## src/rtl/tff_down_counter_if.sv

```systemverilog
// Signal bundle for tff_down_counter: load/enable controls in, count status out.
// master drives load/load_val/en; slave (the counter) drives count/busy/tc/zero.
interface tff_down_counter_if #(
    parameter int WIDTH = 6
);
    logic             load;
    logic [WIDTH-1:0] load_val;
    logic             en;
    logic [WIDTH-1:0] count;
    logic             busy;
    logic             tc;
    logic             zero;

    modport master (
        output load, load_val, en,
        input  count, busy, tc, zero
    );

    modport slave (
        input  load, load_val, en,
        output count, busy, tc, zero
    );
endinterface

```

## src/rtl/tff_down_counter.sv

```systemverilog
// Loadable synchronous down-counter built from toggle stages on a borrow chain,
// with a one-cycle terminal-count pulse. Define TFF_DOWN_COUNTER_AUTO_RELOAD_EN for periodic reload.
module tff_down_counter #(
    parameter int WIDTH = 6
) (
    input  logic                clk,
    input  logic                clr,
    tff_down_counter_if.slave   bus
);
    typedef enum logic {
        IDLE = 1'b0,
        RUN  = 1'b1
    } state_e;

    state_e           state_q;
    logic [WIDTH-1:0] count_q;
    logic [WIDTH-1:0] count_d;
    logic [WIDTH-1:0] toggle;
    logic             tc_q;
    logic             step;
    logic             terminal;
    logic             borrow;

`ifdef TFF_DOWN_COUNTER_AUTO_RELOAD_EN
    logic [WIDTH-1:0] reload_q;
`endif

    assign step     = bus.en && (state_q == RUN);
    assign terminal = step && (count_q == WIDTH'(1));

    // Bit i toggles only while every lower bit is zero, which yields count-1.
    always_comb begin
        borrow = step;
        toggle = '0;
        for (int i = 0; i < WIDTH; i++) begin
            toggle[i] = borrow;
            borrow    = borrow & ~count_q[i];
        end
        count_d = count_q ^ toggle;
    end

    always_ff @(posedge clk) begin
        if (clr) begin
            count_q  <= '0;
            state_q  <= IDLE;
            tc_q     <= 1'b0;
`ifdef TFF_DOWN_COUNTER_AUTO_RELOAD_EN
            reload_q <= '0;
`endif
        end else if (bus.load) begin
            count_q  <= bus.load_val;
            state_q  <= (bus.load_val != '0) ? RUN : IDLE;
            tc_q     <= 1'b0;
`ifdef TFF_DOWN_COUNTER_AUTO_RELOAD_EN
            reload_q <= bus.load_val;
`endif
        end else if (terminal) begin
            tc_q    <= 1'b1;
`ifdef TFF_DOWN_COUNTER_AUTO_RELOAD_EN
            count_q <= reload_q;
            state_q <= RUN;
`else
            count_q <= '0;
            state_q <= IDLE;
`endif
        end else begin
            count_q <= count_d;
            tc_q    <= 1'b0;
        end
    end

    assign bus.count = count_q;
    assign bus.busy  = (state_q == RUN);
    assign bus.tc    = tc_q;
    assign bus.zero  = (count_q == '0);
endmodule

```

## src/flat_wrapper.sv

```systemverilog
// flat-port wrapper written by rule: the top's interface ports become plain ports
module tff_down_counter_flat 
#(
    parameter int WIDTH = 6
)
  (clk, clr, bus_load, bus_load_val, bus_en, bus_count, bus_busy, bus_tc, bus_zero);
  tff_down_counter_if #(.WIDTH(WIDTH)) bus_i ();
  input  logic clk;
  input  logic clr;
  input wire logic [$bits(bus_i.load)-1:0] bus_load;
  input wire logic [$bits(bus_i.load_val)-1:0] bus_load_val;
  input wire logic [$bits(bus_i.en)-1:0] bus_en;
  output wire logic [$bits(bus_i.count)-1:0] bus_count;
  output wire logic [$bits(bus_i.busy)-1:0] bus_busy;
  output wire logic [$bits(bus_i.tc)-1:0] bus_tc;
  output wire logic [$bits(bus_i.zero)-1:0] bus_zero;
  assign bus_i.load = bus_load;
  assign bus_i.load_val = bus_load_val;
  assign bus_i.en = bus_en;
  assign bus_count = bus_i.count;
  assign bus_busy = bus_i.busy;
  assign bus_tc = bus_i.tc;
  assign bus_zero = bus_i.zero;
  tff_down_counter #(.WIDTH(WIDTH)) u_core (.clk(clk), .clr(clr), .bus(bus_i));
endmodule
```

## config.mk

```make
export PLATFORM = ihp-sg13g2
export DESIGN_NAME = tff_down_counter_flat
export DESIGN_NICKNAME = d
export VERILOG_FILES = /design/src/rtl/tff_down_counter_if.sv /design/src/rtl/tff_down_counter.sv /design/src/flat_wrapper.sv
export SDC_FILE = /design/constraint.sdc
export NUM_CORES = 1
export LEC_CHECK = 0
export BUFFER_PORTS_ARGS = -buffer_cell sg13g2_buf_2
export CAP_MARGIN = 0
export CORE_AREA = 20 20 83 86
export DETAILED_ROUTE_END_ITERATION = 7
export DIE_AREA = 0 0 103 106
export PLACE_DENSITY_LB_ADDON = 0.05
export RECOVER_POWER = 100
export SYNTH_ARGS = -nofsm -noshare
export SYNTH_HDL_FRONTEND = slang
export SYNTH_SLANG_ARGS = --single-unit
```

## constraint.sdc

```tcl
create_clock -name clk -period 1 [get_ports clk]
set_input_delay 0.15 -clock clk [delete_from_list [all_inputs] [get_ports clk]]
set_output_delay 0.15 -clock clk [all_outputs]
set_load 0.005 [all_outputs]
```

==> run_results.csv, run 1 <==
group,metric,value,unit
layout,diodes,0,
route,wl_per_cell,22.9,um
placement,io_buffers,18,
floorplan,rows,16,
synth,synth_cell_types,21,
setup_path,cp.required,850,ps
synth,yosysSeqAreaShare,0.500,
route,detail-route-antenna-nets,0,
layout,drive_gt1_frac,0.179,
layout,fin_nets,96,
global_route,grt.busiest_layer,"Metal2",
floorplan,start_util,0.208,
sta,drv_fanout,0,
global_route,use_metal4,0,
synth,synth_area_per_cell,16.0,sq um
placement,place_inst,78,
setup_path,arrival,770,ps
layout,final_common_cell,"buf_1",
synth,synth-compound-area-share,0.164,
route,remaining_drc_errors,0,
layout,fillers,278,
sta,skew,1.12,ps
global_route,grt_pass1_wl,2.96,mm
power_and_ir_drop,leakage,169,nW
layout,stdcell_count,84,
layout,mostFrequentLayoutCells,"buf_1, buf_2, tiehi",
synth,muxShareOfSynthArea,0,
setup_path,critPathLaunch,"u_core.bus.count[3]$_SDFF_PP0_",
setup_path,r2r_end,"u_core.bus.busy$_SDFFE_PP0P_",
sta,slew_viol_final,0,
floorplan,die_h,106,um
sta,setup_tns,0,ps
synth,synth_area,784,sq um
setup_path,rr_worst_depth,5,
setup_path,cp-start-kind,"flip-flop",
global_route,track_usage,0.0267,
placement,place_congestion,0.507,
route,dr.first_iter.drc_count,29,
global_route,grt_overflow,0,
sta,fin_crit_sh,0.919,
layout,syn2layout_area_growth,35.6,%
clock_tree,cts_buffer_depth,2,
floorplan,core_area,3770,sq um
clock_tree,h-tree-depth,1,
clock_tree,cts_buffers,3,
route,vias,433,
route,first_pass_iters,4,
sta,period_needed,919,ps
synth,synth-xor-area-share,0.0556,
hold_path,hold_path_class,"primary input to flip-flop",
floorplan,die_w,103,um
clock_tree,cts_root_buffer,"buf_2",
flow_run,cap_violations,0,
setup_path,reg2reg_from,"u_core.bus.count[3]$_SDFF_PP0_",
clock_tree,cts.sinks,8,
setup_path,crit_fanout,3,
floorplan,taps,0,
sta,slew_headroom,0.944,
sta,hold_viol_final,0,
sta,rsz0062_at_grt,"no",
floorplan,die_area,10900,sq um
global_route,grt_max_degree,8,
floorplan,io_pins,19,
setup_path,r2r_slack,90,ps
outcome,outcome,"finished, final reports clean",
sta,fmax,1090,MHz
global_route,grtUsagemetal3,0.0392,
power_and_ir_drop,vdd_drop_max,4.89,mV
global_route,antenna_found_initial,0,
synth,synth-warning-count,1,
synth,synth_cells,49,
route,viasPerCell,5.15,
clock_tree,clk_latency,150,ps
setup_path,endpoint,"bus_zero",
global_route,grt_pass1_vias,453,
sta,setup_viol,0,
setup_path,cp-end-kind,"primary output",
power_and_ir_drop,power,683,uW
global_route,use_metal2,0.0726,
clock_tree,tritoncts,"done",
synth,synth_comb_area_leader,"simple AND/OR/NAND/NOR gates",
clock_tree,clkTransAtPathRegs,50,ps
placement,hpwl,1.63,mm
synth,yosys.area_share.simple,0.234,
route,wirelength,1.92,mm
setup_path,worstSetupPathType,"flip-flop to primary output",
synth,ys_ff_latch,8,
power_and_ir_drop,p_per_area,642,nW/um^2
sta,worst_slew_pin_slew,140,ps
==> what timing repair did <==
action / 4_1_cts / 5_1_grt
gates resized for setup: 0 / 1
setup endpoints to repair: 0 / 5
hold buffers: 0 / 0
setup buffers: 0 / 3
==> registers in the layout, indices dropped and copies added (netlist names) <==
signal / count
u_core.bus.count: 6
u_core.bus.busy: 1
u_core.bus.tc: 1
==> metal layers <==
| metal | vias up | routed length [um] |
|---|---|---|
| Metal4 | 0 | 23 |
| Metal2 | 189 | 1110 |
| Metal3 | 3 | 790 |
| Metal1 | 241 | - |
| Metal5 | - | 0 |
==> synthesized netlist by cell type, drive strengths merged <==
master	n	area share
nor2b	1	0.012
o21ai	5	0.058
nand3b	1	0.016
a21o	1	0.016
nor3	3	0.044
xnor2	3	0.056
nand2	4	0.037
nor2	3	0.028
or4	1	0.019
a21oi	5	0.058
a22oi	1	0.014
dfrbpq	8	0.50
nand3	2	0.023
nor4	2	0.028
or3	1	0.016
buf	1	0.0093
inv	4	0.028
a221oi	1	0.019
and2	1	0.012
tiehi	1	0.0093
==> through the flow <==
stage | hold slack [ps] | cell area (sq um) | utilization | setup WS [ps]
6_report | 164 | 1060 | 0.282 | 80.7
3_5_place_dp | 332 | 1030 | 0.272 | 97.2
5_1_grt | 154 | 1060 | 0.282 | 24.5
2_1_floorplan | 203 | 835 | - | 166
3_3_place_gp | 336 | 1030 | 0.272 | 86.7
4_1_cts | 159 | 1050 | 0.279 | 22.1
==> worst max-delay path, cell delays in order, from the launching register on <==
cell	delay, ps
dfrbpq_2	210
or3_1	180
nor4_1	120
buf_1	120
==> final cells by class <==
| class | count | area, sq um | area share |
|---|---|---|---|
| clock buffer | 3 | 27.2 | 0.0256 |
| timing repair buffer | 26 | 207 | 0.195 |
| tie | 8 | 58.1 | 0.0546 |
| inverter | 4 | 21.8 | 0.0205 |
| multi-input combinational | 35 | 356 | 0.334 |
| sequential | 8 | 394 | 0.370 |
==> cells by family (layout without fill, tap and decap cells) <==
family / Yosys count / in the layout
AO/OA/AOI/OAI: 13 / 13
flip-flops: 8 / 8
AND/OR/NAND/NOR: 19 / 19
other: 1 / 8
buffers and inverters: 5 / 33
XOR/XNOR: 3 / 3
==> worst min path at each step <==
stage / start / endpoint / slack [ps] / depth (start not counted)
final: clr / u_core.bus.count[1]$_SDFF_PP0_ / 160 / 2
after global routing: clr / u_core.bus.count[1]$_SDFF_PP0_ / 150 / 2
after detailed placement: clr / u_core.bus.count[1]$_SDFF_PP0_ / 330 / 2
after global placement: clr / u_core.bus.busy$_SDFFE_PP0P_ / 340 / 2
after floorplan: clr / u_core.bus.count[0]$_SDFF_PP0_ / 200 / 1
after CTS: clr / u_core.bus.count[1]$_SDFF_PP0_ / 160 / 2
==> where the power goes <==
group	total [mW]	switching [mW]	internal, mW
Sequential	0.464	0.00981	0.454
Combinational	0.0916	0.0489	0.0427
Clock	0.128	0.0681	0.0593
Note: power is estimated with default switching activity, not from simulation.
==> inputs of run 2 (changes only) <==
--- a/config.mk
+++ b/config.mk
@@ -5,6 +5,7 @@
 export SDC_FILE = /design/constraint.sdc
 export NUM_CORES = 1
 export LEC_CHECK = 0
+export ABC_CLOCK_PERIOD_IN_PS = 1000
 export BUFFER_PORTS_ARGS = -buffer_cell sg13g2_buf_2
 export CAP_MARGIN = 0
 export CORE_AREA = 20 20 83 86
@@ -12,6 +13,8 @@
 export DIE_AREA = 0 0 103 106
 export PLACE_DENSITY_LB_ADDON = 0.05
 export RECOVER_POWER = 100
+export REMOVE_ABC_BUFFERS = 1
+export SLEW_MARGIN = 10
 export SYNTH_ARGS = -nofsm -noshare
 export SYNTH_HDL_FRONTEND = slang
 export SYNTH_SLANG_ARGS = --single-unit
==> run 2 against run 1 <==
Critical path depth stayed put. Utilization is 0.14 points lower. Sequential share of layout area hardly changed.
==> run_results.csv, run 2 (synthesis gave the netlist of run 1 again) <==
group,metric,value,unit
setup_path,cp.buffers_inverters,1,
floorplan,die_w,103,um
route,viasPerCell,5.22,
placement,hpwl,1.58,mm
setup_path,r2r_slack,120,ps
global_route,track_usage,0.0264,
clock_tree,cts.sinks,8,
route,detail-route-antenna-nets,0,
floorplan,core_area,3770,sq um
layout,fillers,279,
sta,drv_fanout,0,
placement,place_ws,42.6,ps
route,first_pass_iters,4,
route,wl_per_cell,23.4,um
layout,stdcell_count,81,
sta,worst_slew_pin_slew,180,ps
floorplan,start_util,0.208,
power_and_ir_drop,leakage,169,nW
layout,final_common_cell,"buf_2",
power_and_ir_drop,p_per_area,646,nW/um^2
sta,rsz0062_at_grt,"no",
sta,setup_tns,0,ps
setup_path,worstSetupPathType,"flip-flop to primary output",
global_route,grt_max_degree,8,
flow_run,cap_violations,0,
setup_path,cp_slowest_cell,"dfrbpq_1",
floorplan,io_pins,19,
outcome,outcome,"finished, final reports clean",
setup_path,slowest_delay,200,ps
hold_path,hold_path_class,"primary input to flip-flop",
layout,fin_nets,93,
route,vias,423,
sta,fin_crit_sh,0.928,
global_route,grt_overflow,0,
clock_tree,clkTransAtPathRegs,50,ps
route,drt-metal2-wl,1.02,mm
floorplan,rows,16,
placement,place_inst,77,
clock_tree,clk_latency,150,ps
sta,slew_viol_final,0,
global_route,antenna_found_initial,0,
route,remaining_drc_errors,0,
route,wl_metal4,29,um
clock_tree,h-tree-depth,1,
setup_path,crit_fanout,4,
sta,slew_headroom,0.928,
setup_path,cp-start-kind,"flip-flop",
layout,final_core_util,0.280,
route,wl_metal3,845,um
power_and_ir_drop,power,683,uW
layout,syn2layout_area_growth,35.0,%
floorplan,die_h,106,um
power_and_ir_drop,vdd_drop_max,2.75,mV
floorplan,taps,0,
sta,fmax,1080,MHz
sta,period_needed,928,ps
layout,fin_area,1060,sq um
placement,io_buffers,18,
placement,place_congestion,0.491,
setup_path,arrival,780,ps
floorplan,die_area,10900,sq um
layout,diodes,0,
setup_path,crit_chain,"or3_1 -> nor4_2 -> buf_2",
route,dr.first_iter.drc_count,21,
setup_path,cp-end-kind,"primary output",
sta,holdWs,157,ps
layout,mostFrequentLayoutCells,"buf_2, buf_1, dfrbpq_1, tiehi",
sta,fin_ws,71.6,ps
layout,drive_gt1_frac,0.198,
clock_tree,cts_buffers,3,
placement,place_area,1020,sq um
setup_path,cp.required,850,ps
route,wirelength,1.90,mm
layout,largest_reg_flops,6,
clock_tree,tritoncts,"done",
sta,skew,0.645,ps
clock_tree,cts_root_buffer,"buf_2",
sta,hold_viol_final,0,
global_route,grt_pass1_vias,458,
global_route,grt_pass1_wl,2.94,mm
clock_tree,cts_buffer_depth,2,
sta,setup_viol,0,
setup_path,crit_family,"simple AND/OR/NAND/NOR gates",
-- run 2: path summary, 6_finish.rpt --
kind                                                      from                        endpoint  cells after the start
worst min register to register  u_core.bus.count[3]$_SDFF_PP0_  u_core.bus.count[3]$_SDFF_PP0_                      2
worst min-delay path                                       clr  u_core.bus.count[0]$_SDFF_PP0_                      2
worst max-delay path            u_core.bus.count[3]$_SDFF_PP0_                        bus_zero                      3
worst max register to register  u_core.bus.count[0]$_SDFF_PP0_  u_core.bus.count[4]$_SDFF_PP0_                      5
-- run 2: timing repair --
action                                  CTS  global route
hold buffers                              0             0
setup buffers                             0             1
gates resized for setup                   0             1
endpoints found under the setup margin    0             6
-- run 2: final cells by class --
type | count | area [sq um] | area share
inverter | 4 | 21.8 | 0.0206
multi-input combinational | 35 | 367 | 0.346
tie | 8 | 58.1 | 0.0549
timing repair buffer | 23 | 192 | 0.182
clock buffer | 3 | 27.2 | 0.0257
sequential | 8 | 392 | 0.370
-- run 2: routing by layer --
| layer | vias up | share of wire | track usage |
|---|---|---|---|
| Metal5 | - | 0 | 0 |
| Metal4 | 0 | 0.015 | 0 |
| Metal3 | 6 | 0.45 | 0.0428 |
| Metal2 | 182 | 0.54 | 0.0662 |
| Metal1 | 235 | - | - |
-- run 2: power breakdown --
group | switching (mW) | internal, mW
combinational | 0.0460 | 0.0415
clock | 0.0715 | 0.0594
sequential | 0.0119 | 0.453
==> inputs of run 3 (changes only) <==
--- a/config.mk
+++ b/config.mk
@@ -5,7 +5,7 @@
 export SDC_FILE = /design/constraint.sdc
 export NUM_CORES = 1
 export LEC_CHECK = 0
-export ABC_CLOCK_PERIOD_IN_PS = 1000
+export ABC_CLOCK_PERIOD_IN_PS = 1090
 export BUFFER_PORTS_ARGS = -buffer_cell sg13g2_buf_2
 export CAP_MARGIN = 0
 export CORE_AREA = 20 20 83 86
==> constraint.sdc (replaced) <==
create_clock -name clk -period 1.09 [get_ports clk]
set_input_delay 0.1635 -clock clk [delete_from_list [all_inputs] [get_ports clk]]
set_output_delay 0.1635 -clock clk [all_outputs]
set_load 0.005 [all_outputs]
==> run 3 against run 2 <==
Hold slack better by 20 ps. Clock power decreased by 8%. Register-to-register slack gained 40 ps. Final cell count did not move. Total power decreased by 8.8%. Setup slack improved by 67 ps. Sequential cell count unchanged. Final area shrank 1.9%. Sequential power down 8.2%. Sequential share of layout area grew 0.71 points. Critical path depth unchanged. Clock-buffer cell count stayed put. Largest power group unchanged.
==> run_results.csv, run 3 (synthesis gave the netlist of run 1 again) <==
group,metric,value,unit
power_and_ir_drop,power_switching,117,uW
setup_path,cp.required,930,ps
hold_path,hold_path_class,"primary input to flip-flop",
hold_path,hold_start,"clr",
power_and_ir_drop,switching_share,0.187,
global_route,grt_overflow,0,
floorplan,die_h,106,um
layout,drive_gt1_frac,0.160,
global_route,grt_pass1_vias,457,
route,first_pass_iters,4,
layout,mostFrequentLayoutCells,"buf_1, buf_2, dfrbpq_1, tiehi",
clock_tree,cts_buffer_depth,2,
sta,worst_slew_pin_slew,168,ps
route,viasPerCell,5.05,
setup_path,slowest_delay,210,ps
floorplan,core_area,3770,sq um
setup_path,cp_slowest_cell,"dfrbpq_1",
floorplan,rows,16,
sta,fin_crit_sh,0.872,
setup_path,r2r_slack,160,ps
layout,syn2layout_area_growth,32.4,%
layout,final_common_cell,"buf_1",
floorplan,io_pins,19,
setup_path,cp-end-kind,"primary output",
power_and_ir_drop,combPwrFrac,0.121,
clock_tree,cts_root_buffer,"buf_2",
layout,diodes,0,
global_route,antenna_found_initial,0,
clock_tree,clk_latency,150,ps
global_route,track_usage,0.0259,
sta,setup_viol,0,
power_and_ir_drop,vdd_drop_max,1.78,mV
floorplan,taps,0,
placement,io_buffers,18,
route,vias,409,
setup_path,rr_worst_depth,5,
power_and_ir_drop,leakage,171,nW
route,wl_per_cell,22.5,um
power_and_ir_drop,seqPwrFrac,0.685,
setup_path,r2r_end,"u_core.bus.count[4]$_SDFF_PP0_",
clock_tree,cts_hold_buffers,0,
route,dr.first_iter.drc_count,43,
clock_tree,cts.sinks,8,
outcome,outcome,"finished, final reports clean",
placement,hpwl,1.51,mm
flow_run,cap_violations,0,
clock_tree,tritoncts,"done",
sta,rsz0062_at_grt,"no",
power_and_ir_drop,power,623,uW
layout,fillers,278,
floorplan,start_util,0.208,
sta,skew,0.583,ps
sta,drv_fanout,0,
sta,fmax,1050,MHz
setup_path,cp.buffers_inverters,1,
route,detail-route-antenna-nets,0,
power_and_ir_drop,p_int,506,uW
power_and_ir_drop,p_per_area,601,nW/um^2
sta,slew_viol_final,0,
layout,largest_reg_flops,6,
clock_tree,clkTransAtPathRegs,50,ps
setup_path,crit_fanout,4,
sta,slew_headroom,0.933,
setup_path,arrival,790,ps
sta,setup_tns,0,ps
route,wirelength,1.83,mm
clock_tree,cts.repair.resized,0,
layout,fin_nets,93,
hold_path,holdPathEnd,"u_core.bus.count[0]$_SDFF_PP0_",
sta,hold_viol_final,0,
clock_tree,cts_buffers,3,
floorplan,die_area,10900,sq um
setup_path,cp-start-kind,"flip-flop",
sta,period_needed,951,ps
global_route,grt_max_degree,8,
placement,place_congestion,0.496,
hold_path,min_delay_path_depth,2,
route,remaining_drc_errors,0,
setup_path,crit_chain,"or3_1 -> nor4_1 -> buf_1",
setup_path,crit_family,"simple AND/OR/NAND/NOR gates",
global_route,grt_pass1_wl,2.90,mm
clock_tree,h-tree-depth,1,
setup_path,reg2reg_from,"u_core.bus.count[2]$_SDFF_PP0_",
floorplan,die_w,103,um
power_and_ir_drop,pwr-share-clk,0.193,
setup_path,worstSetupPathType,"flip-flop to primary output",
layout,final_core_util,0.275,
## run 3: area by class of cell
type	count	area, sq um	area share
sequential	8	392	0.378
inverter	4	21.8	0.0210
clock buffer	3	27.2	0.0262
timing repair buffer	23	183	0.177
multi-input combinational	35	356	0.343
tie	8	58.1	0.0559
## run 3: what timing repair did
action                     4_1_cts  5_1_grt
hold endpoints to repair         0        0
setup endpoints to repair        0        2
setup buffers                    0        4
## run 3: worst register-to-register path: cells and delay by family (launching register included)
kind,cells,stage delay (ps)
compound gates,1,130
buf+inv,1,90
flops,1,210
simple gates,3,360
## run 3: stage by stage
step                      hold slack, ps  cells  worst slack [ps]  cell area [sq um]
after global routing                 173     81              37.0               1040
final                                177     81               139               1040
after global placement               348     74               140                998
after floorplan                      216     55               257                827
after CTS                            171     77              68.6               1030
after detailed placement             340     74               136                998
## run 3: how the worst max path moves through the flow
stage	cells after the start	end	start	slack, ps
2_1_floorplan	4	u_core.bus.count[3]$_SDFF_PP0_	u_core.bus.count[0]$_SDFF_PP0_	260
5_1_grt	3	bus_zero	u_core.bus.count[1]$_SDFF_PP0_	40
3_3_place_gp	4	u_core.bus.count[3]$_SDFF_PP0_	u_core.bus.busy$_SDFFE_PP0P_	140
6_report	3	bus_zero	u_core.bus.count[2]$_SDFF_PP0_	140
4_1_cts	3	bus_zero	u_core.bus.count[1]$_SDFF_PP0_	70
3_5_place_dp	4	u_core.bus.count[3]$_SDFF_PP0_	u_core.bus.busy$_SDFFE_PP0P_	140
## run 3: power groups by stage
| stage | logic, mW | clock network [mW] | registers (mW) |
|---|---|---|---|
| floorplan | 0.0351 | 0 | 0.431 |
| global route | 0.0866 | 0.140 | 0.429 |
| finish | 0.0755 | 0.120 | 0.427 |
| detailed placement | 0.0762 | 0 | 0.434 |
| global placement | 0.0778 | 0 | 0.434 |
| CTS | 0.0764 | 0.128 | 0.428 |
## run 3: per-layer routing
metal	share of wire	up-vias	wire, um	global-route usage
Metal1	-	234	-	-
Metal2	0.54	173	983	0.0662
Metal3	0.46	2	838	0.0411
Metal4	0.0016	0	3	0
Metal5	0	-	0	0
